--- src/rtl/uart_ctrl_pkg.sv ---
// uart_ctrl_pkg: shared definitions for the memory-mapped UART controller.
// Contents: register byte offsets, CON bit positions, TX/RX FSM state enums
// and the baud divider helper.
package uart_ctrl_pkg;

  // Register byte offsets; addr[3:2] selects the register.
  localparam logic [3:0] TxdOffset = 4'h0;
  localparam logic [3:0] RxdOffset = 4'h4;
  localparam logic [3:0] ConOffset = 4'h8;

  // CON register bit positions
  localparam int unsigned ConTxIntEn  = 0;
  localparam int unsigned ConRxIntEn  = 1;
  localparam int unsigned ConTxDone   = 2;
  localparam int unsigned ConRxValid  = 3;
  localparam int unsigned ConTxBusy   = 4;
  localparam int unsigned ConRxOvr    = 5;
  localparam int unsigned ConFrameErr = 6;

  typedef enum logic [1:0] {TxIdle, TxStart, TxData, TxStop} tx_state_e;
  typedef enum logic [1:0] {RxIdle, RxStart, RxData, RxStop} rx_state_e;

  // Clock cycles per bit, truncated.
  function automatic int unsigned uart_div(input int unsigned clk_hz, input int unsigned baud);
    return clk_hz / baud;
  endfunction

endpackage

--- src/rtl/uart_rx_engine.sv ---
// uart_rx_engine: receive path of the UART controller.
// Synchronizes the asynchronous serial input, detects the start edge, samples
// the 8 data bits (LSB first) and the stop bit at bit midpoints.
// Ports:
//   sysclk, reset      - clock, synchronous active-high reset
//   uart_rx            - asynchronous serial input, idle high
//   byte_strobe        - 1-cycle pulse: a byte with a valid stop bit arrived
//   rx_byte            - received byte, stable while byte_strobe is high
//   frame_err_strobe   - 1-cycle pulse: stop bit sampled as 0, byte dropped
module uart_rx_engine
  import uart_ctrl_pkg::*;
#(
  parameter int unsigned DIV = 16  // cycles per bit, must be >= 2
) (
  input  logic       sysclk,
  input  logic       reset,
  input  logic       uart_rx,
  output logic       byte_strobe,
  output logic [7:0] rx_byte,
  output logic       frame_err_strobe
);

  localparam int unsigned CntW = (DIV > 2) ? $clog2(DIV) : 1;

  logic            sync1_q, sync2_q, prev_q;
  rx_state_e       state_q, state_d;
  logic [CntW-1:0] cnt_q, cnt_d;
  logic [2:0]      bit_q, bit_d;
  logic [7:0]      shift_q, shift_d;
  logic            bit_end, half_bit;

  assign bit_end  = (cnt_q == CntW'(DIV - 1));
  assign half_bit = (cnt_q == CntW'(DIV / 2 - 1));
  assign rx_byte  = shift_q;

  always_ff @(posedge sysclk) begin
    if (reset) begin
      // Line idles high; preset so reset release is not seen as a start edge.
      sync1_q <= 1'b1;
      sync2_q <= 1'b1;
      prev_q  <= 1'b1;
      state_q <= RxIdle;
      cnt_q   <= '0;
      bit_q   <= '0;
      shift_q <= '0;
    end else begin
      sync1_q <= uart_rx;
      sync2_q <= sync1_q;
      prev_q  <= sync2_q;
      state_q <= state_d;
      cnt_q   <= cnt_d;
      bit_q   <= bit_d;
      shift_q <= shift_d;
    end
  end

  always_comb begin
    state_d          = state_q;
    cnt_d            = cnt_q + CntW'(1);
    bit_d            = bit_q;
    shift_d          = shift_q;
    byte_strobe      = 1'b0;
    frame_err_strobe = 1'b0;
    unique case (state_q)
      RxIdle: begin
        cnt_d = '0;
        if (prev_q && !sync2_q) state_d = RxStart;
      end
      RxStart: begin
        // Re-check the line half a bit in; a high level means a glitch.
        if (half_bit) begin
          cnt_d   = '0;
          bit_d   = '0;
          state_d = sync2_q ? RxIdle : RxData;
        end
      end
      RxData: begin
        if (bit_end) begin
          cnt_d   = '0;
          shift_d = {sync2_q, shift_q[7:1]};
          bit_d   = bit_q + 3'd1;
          if (bit_q == 3'd7) state_d = RxStop;
        end
      end
      RxStop: begin
        if (bit_end) begin
          cnt_d   = '0;
          state_d = RxIdle;
          if (sync2_q) byte_strobe = 1'b1;
          else         frame_err_strobe = 1'b1;
        end
      end
      default: state_d = RxIdle;
    endcase
  end

endmodule

--- src/rtl/uart_mmio_ctrl.sv ---
// uart_mmio_ctrl: memory-mapped UART controller for the peripheral bus.
// Holds the TX FSM, the TXD/RXD/CON register file and the interrupt logic;
// the receive path lives in uart_rx_engine.
// Ports:
//   sysclk, reset   - clock, synchronous active-high reset
//   addr            - byte offset, addr[3:2] selects TXD/RXD/CON/reserved
//   rd_en, wr_en    - bus strobes; rd_en on RXD consumes the received byte
//   wdata, rdata    - bus write data / combinational read data
//   irq             - level interrupt: TX done or RX valid, each gated by enable
//   uart_rx         - serial input (asynchronous)
//   uart_tx         - serial output (registered, idle high)
module uart_mmio_ctrl
  import uart_ctrl_pkg::*;
#(
  parameter int unsigned CLK_HZ = 100_000_000,
  parameter int unsigned BAUD   = 9600
) (
  input  logic        sysclk,
  input  logic        reset,
  input  logic [3:0]  addr,
  input  logic        rd_en,
  input  logic        wr_en,
  input  logic [31:0] wdata,
  output logic [31:0] rdata,
  output logic        irq,
  input  logic        uart_rx,
  output logic        uart_tx
);

  localparam int unsigned Div  = uart_div(CLK_HZ, BAUD);
  localparam int unsigned CntW = (Div > 2) ? $clog2(Div) : 1;

  tx_state_e       tx_state_q, tx_state_d;
  logic [CntW-1:0] tx_cnt_q, tx_cnt_d;
  logic [2:0]      tx_bit_q, tx_bit_d;
  logic            tx_line_q, tx_line_d;
  logic [7:0]      txd_q, txd_d, rxd_q, rxd_d;
  logic            tx_int_en_q, tx_int_en_d, rx_int_en_q, rx_int_en_d;
  logic            tx_done_q, tx_done_d, rx_valid_q, rx_valid_d;
  logic            rx_ovr_q, rx_ovr_d, frame_err_q, frame_err_d;

  logic       tx_bit_end, tx_finish, tx_busy;
  logic       wr_txd, wr_con, rd_rxd;
  logic       byte_strobe, frame_err_strobe;
  logic [7:0] rx_byte;
  logic       unused_bits;

  assign unused_bits = ^{addr[1:0], wdata[31:8]};

  assign wr_txd     = wr_en && (addr[3:2] == TxdOffset[3:2]);
  assign wr_con     = wr_en && (addr[3:2] == ConOffset[3:2]);
  assign rd_rxd     = rd_en && (addr[3:2] == RxdOffset[3:2]);
  assign tx_busy    = (tx_state_q != TxIdle);
  assign tx_bit_end = (tx_cnt_q == CntW'(Div - 1));

  uart_rx_engine #(
    .DIV (Div)
  ) u_rx (
    .sysclk           (sysclk),
    .reset            (reset),
    .uart_rx          (uart_rx),
    .byte_strobe      (byte_strobe),
    .rx_byte          (rx_byte),
    .frame_err_strobe (frame_err_strobe)
  );

  always_ff @(posedge sysclk) begin
    if (reset) begin
      tx_state_q  <= TxIdle;
      tx_cnt_q    <= '0;
      tx_bit_q    <= '0;
      tx_line_q   <= 1'b1;
      txd_q       <= '0;
      rxd_q       <= '0;
      tx_int_en_q <= 1'b0;
      rx_int_en_q <= 1'b0;
      tx_done_q   <= 1'b0;
      rx_valid_q  <= 1'b0;
      rx_ovr_q    <= 1'b0;
      frame_err_q <= 1'b0;
    end else begin
      tx_state_q  <= tx_state_d;
      tx_cnt_q    <= tx_cnt_d;
      tx_bit_q    <= tx_bit_d;
      tx_line_q   <= tx_line_d;
      txd_q       <= txd_d;
      rxd_q       <= rxd_d;
      tx_int_en_q <= tx_int_en_d;
      rx_int_en_q <= rx_int_en_d;
      tx_done_q   <= tx_done_d;
      rx_valid_q  <= rx_valid_d;
      rx_ovr_q    <= rx_ovr_d;
      frame_err_q <= frame_err_d;
    end
  end

  // TX FSM: each state is held for Div cycles; the line is registered so the
  // next bit value is computed one state ahead.
  always_comb begin
    tx_state_d = tx_state_q;
    tx_cnt_d   = tx_bit_end ? '0 : tx_cnt_q + CntW'(1);
    tx_bit_d   = tx_bit_q;
    tx_line_d  = tx_line_q;
    txd_d      = txd_q;
    tx_finish  = 1'b0;
    unique case (tx_state_q)
      TxIdle: begin
        tx_cnt_d = '0;
        // Writes while busy fall through here untouched.
        if (wr_txd) begin
          txd_d      = wdata[7:0];
          tx_line_d  = 1'b0;
          tx_state_d = TxStart;
        end
      end
      TxStart: begin
        if (tx_bit_end) begin
          tx_bit_d   = '0;
          tx_line_d  = txd_q[0];
          tx_state_d = TxData;
        end
      end
      TxData: begin
        if (tx_bit_end) begin
          if (tx_bit_q == 3'd7) begin
            tx_line_d  = 1'b1;
            tx_state_d = TxStop;
          end else begin
            tx_bit_d  = tx_bit_q + 3'd1;
            tx_line_d = txd_q[tx_bit_q + 3'd1];
          end
        end
      end
      TxStop: begin
        if (tx_bit_end) begin
          tx_finish  = 1'b1;
          tx_state_d = TxIdle;
        end
      end
      default: tx_state_d = TxIdle;
    endcase
  end

  // Flag updates: later assignments take priority, so hardware sets beat W1C
  // and an RX completion beats a same-edge RXD read.
  always_comb begin
    tx_int_en_d = tx_int_en_q;
    rx_int_en_d = rx_int_en_q;
    tx_done_d   = tx_done_q;
    rx_valid_d  = rx_valid_q;
    rx_ovr_d    = rx_ovr_q;
    frame_err_d = frame_err_q;
    rxd_d       = rxd_q;
    if (wr_con) begin
      tx_int_en_d = wdata[ConTxIntEn];
      rx_int_en_d = wdata[ConRxIntEn];
      if (wdata[ConTxDone])   tx_done_d   = 1'b0;
      if (wdata[ConRxOvr])    rx_ovr_d    = 1'b0;
      if (wdata[ConFrameErr]) frame_err_d = 1'b0;
    end
    if (rd_rxd) rx_valid_d = 1'b0;
    if (tx_finish) tx_done_d = 1'b1;
    if (byte_strobe) begin
      if (!rx_valid_q || rd_rxd) begin
        rxd_d      = rx_byte;
        rx_valid_d = 1'b1;
      end else begin
        rx_ovr_d = 1'b1;
      end
    end
    if (frame_err_strobe) frame_err_d = 1'b1;
  end

  always_comb begin
    rdata = '0;
    case (addr[3:2])
      TxdOffset[3:2]: rdata[7:0] = txd_q;
      RxdOffset[3:2]: rdata[7:0] = rxd_q;
      ConOffset[3:2]: begin
        rdata[ConTxIntEn]  = tx_int_en_q;
        rdata[ConRxIntEn]  = rx_int_en_q;
        rdata[ConTxDone]   = tx_done_q;
        rdata[ConRxValid]  = rx_valid_q;
        rdata[ConTxBusy]   = tx_busy;
        rdata[ConRxOvr]    = rx_ovr_q;
        rdata[ConFrameErr] = frame_err_q;
      end
      default: rdata = '0;
    endcase
  end

  assign irq     = (tx_int_en_q & tx_done_q) | (rx_int_en_q & rx_valid_q);
  assign uart_tx = tx_line_q;

endmodule
--- config.mk ---
export PLATFORM = asap7
export DESIGN_NAME = uart_mmio_ctrl
export DESIGN_NICKNAME = d
export VERILOG_FILES = /design/src/rtl/uart_ctrl_pkg.sv /design/src/rtl/uart_rx_engine.sv /design/src/rtl/uart_mmio_ctrl.sv
export SDC_FILE = /design/constraint.sdc
export NUM_CORES = 1
export LEC_CHECK = 0
export BUFFER_PORTS_ARGS = -buffer_cell BUFx3_ASAP7_75t_R
export CORE_MARGIN = 1
export CORE_UTILIZATION = 40
export CORNER = WC
export CTS_CLUSTER_DIAMETER = 5
export DETAILED_ROUTE_END_ITERATION = 6
export PLACE_DENSITY = 0.72
export SLEW_MARGIN = 40
export SYNTH_ARGS = -nofsm -noshare
export SYNTH_HDL_FRONTEND = slang
export SYNTH_SLANG_ARGS = --single-unit
--- constraint.sdc ---
# times in ps, capacitances in fF
create_clock -name sysclk -period 690 [get_ports sysclk]
set_clock_uncertainty 10 [all_clocks]
set_input_delay 138 -clock sysclk [delete_from_list [all_inputs] [get_ports sysclk]]
set_output_delay 138 -clock sysclk [all_outputs]
set_load 1 [all_outputs]
==> summary.txt, run 1 <==
Detailed routing
  • Drt total wl: 888 um
  • Initial DRT Pass Iterations: 4
  • DR WL M4: ~76 um
  • Via total after detailed routing: 3528
  • # DRC: 0
  • M3 wire length: 419 um
  • Drt wl/cell: 1.663 um
  • Wire length on M2: around 370 um
  • Post-route ant nets: 0
  • Detailed Route Iter0 Violations: 82
  • Vias per cell: around 6.6

Pwr
  • Pleak: 723.7 nW
  • Worst vdd ir: 0.0008181 V
  • Pwr Density: 2996 nW/um2
  • Pwr Total: 0.0001731 W

Cells and area
  • Commonest non-fill, non-tap cells in the layout: 72 x DFFHQNx1, 55 x NAND2x1, 38 x INVx1
  • Area Overhead vs Synth: 1.563%
  • Final core area utilization: 41.88%
  • Share of layout cells above drive strength 1: 29.02%
  • Most common library cell in the layout ignoring fill and taps: DFFHQNx1
  • # nets final: approximately 480
  • Design Area, Final: 57.77 um2
  • FILL cells: around 670
  • Antenna Cells: 0

CTS
  • Hold Buf Count CTS: 0
  • Clock Latency Late Sink: 91 ps
  • Clk pin slew, worst setup/hold paths: 35 ps
  • Resized Gates After CTS: 0
  • CTS Buffer Depth: 2
  • CTS root buffer: BUFx4
  • Post-CTS Setup Bufs: 0
  • CTS Sinks: 72
  • H-Tree Depth: 3
  • CTS tree: built
  • CTS Buf Count: 9

Placed design
  • RD Place Congestion: 0.5612
  • Placed cell areas: 56.21 um2
  • Port bufs: 24
  • HPWL after DPL: ~660 um

Die
  • DIE HEIGHT: about 14 um
  • Starting Density: 41.24%
  • IO Pins: 75
  • Die area: between 150 and 200 um2
  • Die X: 13.92 um
  • Rows: 43
  • Core footprint: about 140 um2

Logic synthesis
  • Avg Cell Area, Syn: roughly 0.13 um2
  • Post-synthesis cell area: 56.88 um2
  • Synthesis warning total: 1
  • Cell variety after synth: 31
  • Ys flop type: DFFHQNx1
  • Synthesized flop and latch total: 72
  • Post-synthesis sequential area ratio: 36.91%
  • Syn Inst Count: 455
  • Post-synth ARST share: 0%

Global route
  • Pin count of the biggest net entering global routing: 26
  • Gr ovfl total: 0
  • First-pass GRT wire length: 1.495 mm
  • Vias in the first global route: 3392
  • Overall global routing resource usage: 5.758%

Worst setup path
  • R2R depth: 7
  • Reg-to-reg critical path endpoint: rxd_q[1]
  • CP Class: reg2reg
  • R2r setup slk: 103 ps
  • Worst EP required: between 700 and 800 ps
  • Reg2Reg Launch Point: u_rx.cnt_q[0]
  • Crit. End Element: flip-flop
  • Critical path arrival: 648 ps
  • Worst-path maximum fanout: 7
  • Startpoint types: flip-flop

STA
  • RSZ-0062 raised after global routing: no
  • Hold Vio Cnt, Final: 0
  • Total Neg Setup Slack: 0 ps
  • Slew @ Worst Pin: 153.8 ps
  • Max Slew Vio Count: 0
  • Tcrit/Tclk final: 85.11%
  • Relative slew slack: about half
  • Endpoints failing setup: 0
  • Time the worst path needs with I/O delays and setup: 587.3 ps
  • Fin Hold WS: 54.35 ps
  • Peak Freq: 1703 MHz

Flow run
  • Total of max-cap violations: 0

Min path
  • Min-delay src: u_rx.sync1_q
  • WHS Path Cells: 1
  • Hold worst-path end: u_rx.sync2_q
  • Hold/Removal Path Class: reg2reg

Status
  • Status: complete, no violations
metrics by stage:
stage	instances	setup WS, ps
final	534	102.7
after global routing	534	85.75
after CTS	534	104.9
after detailed placement	518	108.9
after global placement	511	126.2
after floorplan	478	160.7
how the worst max path moves through the flow:
| stage | from | to | cells after the start |
|---|---|---|---|
| after global routing | u_rx.cnt_q[0] | rxd_q[1] | 7 |
| after floorplan | u_rx.cnt_q[0] | rxd_q[5] | 9 |
| final | u_rx.cnt_q[0] | rxd_q[1] | 7 |
| after CTS | u_rx.cnt_q[0] | rxd_q[1] | 7 |
| after global placement | u_rx.cnt_q[0] | u_rx.bit_q[2] | 5 |
| after detailed placement | u_rx.cnt_q[0] | rxd_q[1] | 7 |
cells in the mapped netlist, types with 4 or more instances:
cell type | number | area [um2]
AND2x2 | 21 | 1.837
AND3x1 | 27 | 2.362
AND4x1 | 6 | 0.6124
AO21x1 | 17 | 1.487
AOI21x1 | 7 | 0.8165
BUFx2 | 61 | 4.447
BUFx6f | 12 | 1.750
DFFHQNx1 | 72 | 21.00
INVx1 | 38 | 1.662
NAND2x1 | 55 | 4.811
NOR3x1 | 4 | 0.6415
OA211x2 | 34 | 3.966
OA21x2 | 4 | 0.4082
OAI21x1 | 12 | 1.400
OAI22x1 | 8 | 1.166
OR2x2 | 10 | 0.8748
OR3x1 | 21 | 1.837
OR4x1 | 17 | 1.735
OR5x1 | 6 | 0.6998
XNOR2x2 | 4 | 0.6415
XOR2x2 | 4 | 0.6415
state kept, by name (all words and copies together), names as in the netlist, 2 cells and up:
signal and flops:
tx_bit_q 3, tx_cnt_q 14, u_rx.bit_q 3, u_rx.cnt_q 14, u_rx.rx_byte 8, tx_state_q 2
u_rx.state_q 2, rxd_q 8, txd_q 8
per-layer routing:
| layer | vias to the layer above | GRT usage [%] | part of all wire (%) |
|---|---|---|---|
| M7 | - | 0 | 0 |
| M6 | 0 | 0 | 0 |
| M5 | 0 | 1.563 | 2.0 |
| M4 | 29 | 2.298 | 8.6 |
| M3 | 165 | 11.26 | 47 |
| M2 | 1874 | 13.00 | 42 |
| M1 | 1460 | - | - |
cell type report:
cell class              count  area (um2)  area share [%]
clock buffers              14       1.414           2.448
clock inverters             2      0.1458          0.2524
inverters                  38       1.662           2.877
multi-input cells         266       27.19           47.07
flip-flops and latches     72       21.00           36.35
well taps                  86       2.508           4.341
tie cells                  24       1.050           1.817
repair buffers             32       2.799           4.846
power breakdown:
part | switching [W] | internal [W] | leakage [nW]
Combinational | 0.00000646 | 0.00000592 | 514
Clock | 0.0000327 | 0.0000276 | 24.5
Sequential | 0.00000140 | 0.0000983 | 185
worst max-delay path: stages, from the launching register on:
cell and delay (ps):
DFFHQNx1 111, OR4x2 85, OR5x1 116, OR4x1 94, BUFx3 51, BUFx3 39
NAND2x1 17, OA211x2 41
logic make-up (layout without fill, tap and decap cells):
logic type,count (synthesis),in the layout,share of synthesized area [%]
buffers and inverters,116,86,15.20
other,1,24,0.07690
AND/OR/NAND/NOR,172,172,28.10
AO/OA/AOI/OAI,86,86,17.46
XOR/XNOR,8,8,2.256
flip-flops,72,72,36.91
Power figures use the tool's default switching activity.
==> run 2: changes to the inputs <==
--- a/config.mk
+++ b/config.mk
@@ -15,4 +15,6 @@
 export SLEW_MARGIN = 40
 export SYNTH_ARGS = -nofsm -noshare
 export SYNTH_HDL_FRONTEND = slang
+export SYNTH_HIERARCHICAL = 1
+export SYNTH_MINIMUM_KEEP_SIZE = 0
 export SYNTH_SLANG_ARGS = --single-unit
==> run 2 against run 1 <==
Area after synthesis down 3.6%. Highest routed layer unchanged. Largest power group unchanged. Hold slack improved by 3.0 ps. Sequential power about the same. Cell area shrank 1.3%. Sequential share of layout area is 0.48 points higher. Clock power rose by 13%. Non-clock buffer count fell by 1. Utilization up 0.22 points. Sequential cell count stayed put. Critical path depth increased by 2. Combinational power rose by 10%.
==> summary.txt, run 2 <==
Status
  • Status: complete, no violations

Placed design
  • HPWL after DPL: 642.8 um
  • Port bufs: 24
  • Dpl ws: 95.60 ps
  • RD Place Congestion: 0.5132

Logic synthesis
  • Post-synthesis adder-cell area fraction: 0%
  • Synthesized flop and latch total: 72
  • Syn Inst Count: 441
  • Ys flop type: DFFHQNx1
  • Post-synthesis cell area: around 55 um2
  • Post-synth top area cell: DFFHQNx1
  • Most frequent cells after synthesis: 72 x DFFHQNx1, 56 x BUFx2, 56 x NAND2x1
  • Avg Cell Area, Syn: 0.1243 um2
  • Count leader, synth: DFFHQNx1
  • Post-synthesis sequential area ratio: between 30% and 40%
  • XOR/XNOR Fraction of Synth Area: 2.048%
  • Largest family of logic cells by synthesized area: simple AND/OR/NAND/NOR gates
  • Compound-Gate Fraction of Synth Area: a little under a fifth
  • Simple-Gate Fraction of Synth Area: 27.83%
  • Cell variety after synth: 33
  • Synth top area share: 38.31%
  • Synthesis warning total: 33
  • Post-synth ARST share: 0%
  • Synth area leaders: DFFHQNx1 38%, NAND2x1 8.9%, BUFx2 7.4%

Min path
  • Hold/Removal Path Class: reg2reg

STA
  • Endpoints failing setup: 0
  • Relative slew slack: 53.26%
  • Time the worst path needs with I/O delays and setup: around 600 ps
  • Setup slack after layout: 90.19 ps
  • Hold Vio Cnt, Final: 0
  • Slew @ Worst Pin: 149.6 ps
  • RSZ-0062 raised after global routing: no
  • Tcrit/Tclk final: 86.93%
  • Peak Freq: around 1700 MHz
  • Total Neg Setup Slack: 0 ps
  • Max Slew Vio Count: 0

Pwr
  • Worst vdd ir: around 0.00096 V
  • Pwr Density: approximately 3200 nW/um2
  • Pleak: 713.6 nW
  • Pwr Total: 0.0001827 W

Die
  • Starting Density: 40.47%
  • DIE HEIGHT: 13.71 um
  • Rows: 43
  • Die area: approximately 190 um2
  • Core footprint: 135.4 um2
  • IO Pins: 75
  • Die X: 13.71 um

Global route
  • First-pass GRT wire length: 1.475 mm
  • Overall global routing resource usage: 5.866%
  • Pin count of the biggest net entering global routing: 24
  • Gr ovfl total: 0
  • Vias in the first global route: 3253

CTS
  • Post-CTS Setup Bufs: 0
  • CTS tree: built
  • CTS root buffer: BUFx4
  • CTS Buf Count: 9
  • Clock Latency Late Sink: 92 ps
  • Hold Buf Count CTS: 0
  • Clk pin slew, worst setup/hold paths: 36 ps
  • Resized Gates After CTS: 0
  • CTS Buffer Depth: 2
  • H-Tree Depth: 3
  • CTS Sinks: 72

Cells and area
  • # nets final: 475
  • Most common library cell in the layout ignoring fill and taps: DFFHQNx1
  • Area Overhead vs Synth: 4.017%
  • Final core area utilization: about 42%
  • Leading registers by flop count: tx_cnt_q (14), u_rx/cnt_q (14)
  • Reg area: around 21 um2
  • FILL cells: a little under 700
  • Commonest non-fill, non-tap cells in the layout: 72 x DFFHQNx1, 56 x NAND2x1, 35 x INVx1
  • Share of layout cells above drive strength 1: 29.61%
  • Antenna Cells: 0
  • Area of the multi-input gates: ~26 um2

Detailed routing
  • Vias per cell: 6.739
  • Post-route ant nets: 0
  • # DRC: 0
  • Detailed Route Iter0 Violations: 78
  • Drt wl/cell: 1.674 um
  • Drt total wl: a little under 900 um
  • Initial DRT Pass Iterations: 3
  • Via total after detailed routing: 3538

Worst setup path
  • R2r setup slk: 90 ps
  • Worst-path maximum fanout: 7
  • Critical path arrival: 660 ps
  • Worst EP required: 751 ps
  • CP Class: reg2reg
  • Crit. End Element: flip-flop
  • Startpoint types: flip-flop

Flow run
  • Total of max-cap violations: 0
## run 2: cell types whose count changed after synthesis, sizes merged, moves of 3 or more
cell	previous run	this run
AND2	21	17
AO21	17	20
BUF	78	72
INV	38	35
NOR2	1	6
NOR3	4	1
OA21	4	12
OA211	34	30
OAI21	12	8
OR3	21	18
XNOR2	4	1
## run 2: logic make-up after synthesis
| kind of cell | after synthesis |
|---|---|
| flip-flops | 72 |
| other | 1 |
| AO/OA/AOI/OAI | 89 |
| buffers and inverters | 107 |
| XOR/XNOR | 7 |
| AND/OR/NAND/NOR | 165 |
## run 2: routing by layer
metal  track usage [%]  vias up  routed length (um)
M1                   -     1428                   -
M2               13.37     1911                 364
M5               1.890        0                  28
M7                   0        -                   0
M6                   0        0                   0
M4               2.185       33                  65
M3               11.23      166                 422
## run 2: stage by stage
| step | instance area (um2) | hold WS (ps) | instances |
|---|---|---|---|
| 2_1_floorplan | 55.81 | 57.36 | 464 |
| 3_3_place_gp | 54.76 | 57.58 | 504 |
| 3_5_place_dp | 55.20 | 57.86 | 509 |
| 4_1_cts | 57.01 | 57.79 | 525 |
| 5_1_grt | 57.01 | 58.92 | 525 |
| 6_report | 57.01 | 57.33 | 525 |
## run 2: area by class of cell
cell class,count,area share [%]
flip-flops and latches,72,36.83
inverters,35,2.685
clock inverters,3,0.4348
tie cells,24,1.841
clock buffers,13,2.737
repair buffers,31,4.706
well taps,86,4.399
multi-input cells,261,46.37
## run 2: worst max-delay path: stages (launching register included)
cell      delay (ps)
DFFHQNx1         111
OR4x1             84
OR5x1             89
OR4x1             76
NOR2x1            29
NAND2x1           33
BUFx3             45
BUFx3             40
NAND2x1           17
OA211x2           41
## run 2: path summary, 6_finish.rpt
path / from / end / depth (start not counted)
worst min register to register: u_rx/sync1_q / u_rx/sync2_q / 1
worst min-delay path: u_rx/sync1_q / u_rx/sync2_q / 1
worst max-delay path: u_rx/cnt_q[0] / rxd_q[0] / 9
worst max register to register: u_rx/cnt_q[0] / rxd_q[0] / 9
## run 2: power breakdown
part / leakage, nW / total [W] / internal, W / switching [W]
clock network: 31.0 / 0.0000681 / 0.0000336 / 0.0000345
registers: 185 / 0.000100 / 0.0000985 / 0.00000166
logic: 497 / 0.0000142 / 0.00000657 / 0.00000713
==> run 3: changes to the inputs <==
--- a/config.mk
+++ b/config.mk
@@ -5,7 +5,7 @@
 export SDC_FILE = /design/constraint.sdc
 export NUM_CORES = 1
 export LEC_CHECK = 0
-export BUFFER_PORTS_ARGS = -buffer_cell BUFx3_ASAP7_75t_R
+export BUFFER_PORTS_ARGS = -buffer_cell BUFx4_ASAP7_75t_R
 export CORE_MARGIN = 1
 export CORE_UTILIZATION = 40
 export CORNER = WC
==> run 3 against run 2 <==
Hold slack better by 0.61 ps. Die area unchanged. Combinational power up 3%. Wire length up 1.9%. Power up 2.2%. Global-route usage up 0.11 points. Clock power up 5.1%. Final cell count down 0.19%. Utilization up 0.32 points. Cell area up 0.77%. Sequential cell count unchanged. Largest power group unchanged.
==> summary.txt, run 3 (same netlist as run 2, synthesis figures left out) <==
Die
  • Starting Density: about two fifths
  • IO Pins: 75
  • Rows: 43
  • Die area: 187.8 um2
  • Die X: 13.71 um
  • DIE HEIGHT: 13.71 um
  • Core footprint: 135.4 um2

Worst setup path
  • Worst EP required: 751 ps
  • R2r setup slk: 88 ps
  • CP max-delay cell: DFFHQNx1
  • R2R depth: 9
  • Startpoint types: flip-flop
  • Critical path arrival: 663 ps
  • CP bufs+invs: 2
  • Cell count along the critical path: 9
  • Worst path max stage delay: 111 ps
  • CP Class: reg2reg
  • Crit. End Element: flip-flop
  • Critical-path cell list: OR4x1 -> OR5x1 -> OR4x1 -> NOR2x1 -> NAND2x1 -> BUFx3 -> BUFx3 -> NAND2x1 -> OA211x2
  • Delay-heaviest family, CP: simple AND/OR/NAND/NOR gates
  • Worst-path maximum fanout: 7

Detailed routing
  • Detailed Route Iter0 Violations: 56
  • M3 wire length: 432 um
  • Drt wl/cell: 1.710 um
  • Vias per cell: around 6.8
  • Post-route ant nets: 0
  • Wire length on M2: 362 um
  • DR WL M4: around 73 um
  • Via total after detailed routing: between 3000 and 4000
  • # DRC: 0
  • Initial DRT Pass Iterations: 2
  • Drt total wl: about 900 um

Pwr
  • Worst vdd ir: 0.001458 V
  • Pwr Density: 3251 nW/um2
  • Pleak: 725.4 nW

CTS
  • CTS root buffer: BUFx4
  • CTS tree: built
  • CTS Sinks: 72
  • Clock Latency Late Sink: 91 ps
  • CTS Buf Count: 9
  • CTS Buffer Depth: 2
  • Clk pin slew, worst setup/hold paths: approximately 34 ps
  • H-Tree Depth: 3
  • Post-CTS Setup Bufs: 0
  • Resized Gates After CTS: 0
  • Hold Buf Count CTS: 0

Cells and area
  • Most common library cell in the layout ignoring fill and taps: DFFHQNx1
  • Commonest non-fill, non-tap cells in the layout: 72 x DFFHQNx1, 56 x NAND2x1, 35 x INVx1
  • Antenna Cells: 0
  • FILL cells: 630
  • # nets final: 475
  • Share of layout cells above drive strength 1: between 20% and 30%
  • Leading registers by flop count: tx_cnt_q (14), u_rx/cnt_q (14)
  • Final non-filler cell total: between 500 and 600
  • Area Overhead vs Synth: 4.816%

STA
  • RSZ-0062 raised after global routing: no
  • Slew @ Worst Pin: ~150 ps
  • Hold Vio Cnt, Final: 0
  • Relative slew slack: 53.44%
  • Time the worst path needs with I/O delays and setup: 601.7 ps
  • Max Slew Vio Count: 0
  • Peak Freq: 1662 MHz
  • Tcrit/Tclk final: between 80 and 90%
  • Endpoints failing setup: 0
  • Total Neg Setup Slack: 0 ps

Min path
  • Hold/Removal Path Class: reg2reg
  • WHS Path Cells: 1

Global route
  • Pin count of the biggest net entering global routing: 24
  • Routing usage on M2: between 10% and 20%
  • Global-route track usage on M3: a little under an eighth
  • First-pass GRT wire length: approximately 1.5 mm
  • Gr ovfl total: 0
  • Overall global routing resource usage: 5.979%
  • M4 usage: 2.248%
  • GRT busiest layer: M2
  • Vias in the first global route: approximately 3300

Flow run
  • Total of max-cap violations: 0

Placed design
  • HPWL after DPL: 657.4 um
  • Placed cells: 509
  • Port bufs: 24
  • RD Place Congestion: 0.5148

Status
  • Status: complete, no violations
[run 3: per-stage QoR]
step	total power (W)	utilization [%]	instance area [um2]	setup WS, ps	hold slack, ps
after floorplan	0.0001180	-	55.81	110.7	57.36
after global placement	0.0001187	40.70	55.11	121.9	57.51
after detailed placement	0.0001188	41.02	55.55	92.26	58.38
after CTS	0.0001875	42.42	57.45	88.72	58.52
after global routing	0.0001915	42.42	57.45	71.15	59.17
final	0.0001867	42.42	57.45	88.28	57.94
[run 3: worst register-to-register path: stages, from the launching register on]
cell	delay [ps]
DFFHQNx1	111
OR4x1	84
OR5x1	90
OR4x1	77
NOR2x1	31
NAND2x1	35
BUFx3	46
BUFx3	40
NAND2x1	19
OA211x2	41
[run 3: final timing paths]
path / startpoint / to
setup / recovery: u_rx/cnt_q[0] / rxd_q[1]
hold / removal: u_rx/sync1_q / u_rx/sync2_q
setup reg to reg: u_rx/cnt_q[0] / rxd_q[1]
hold reg to reg: u_rx/sync1_q / u_rx/sync2_q
[run 3: cell type report]
type | count | area (um2) | area share (%)
multi-input cells | 261 | 26.43 | 46.02
tie cells | 24 | 1.050 | 1.827
repair buffers | 31 | 3.033 | 5.279
well taps | 86 | 2.508 | 4.365
flip-flops and latches | 72 | 21.00 | 36.55
inverters | 35 | 1.531 | 2.665
clock buffers | 14 | 1.823 | 3.173
clock inverters | 1 | 0.07290 | 0.1269
[run 3: report_power, final]
| part | switching [W] | total [W] | internal [W] |
|---|---|---|---|
| clock | 0.0000325 | 0.0000716 | 0.0000391 |
| sequential | 0.00000167 | 0.000100 | 0.0000986 |
| combinational | 0.00000713 | 0.0000146 | 0.00000699 |
[run 3: routing by layer]
| metal | part of all wire [%] | up-vias |
|---|---|---|
| M7 | 0 | - |
| M6 | 0 | 0 |
| M5 | 3.0 | 0 |
| M4 | 8.1 | 38 |
| M3 | 48 | 203 |
| M2 | 40 | 1871 |
| M1 | - | 1427 |
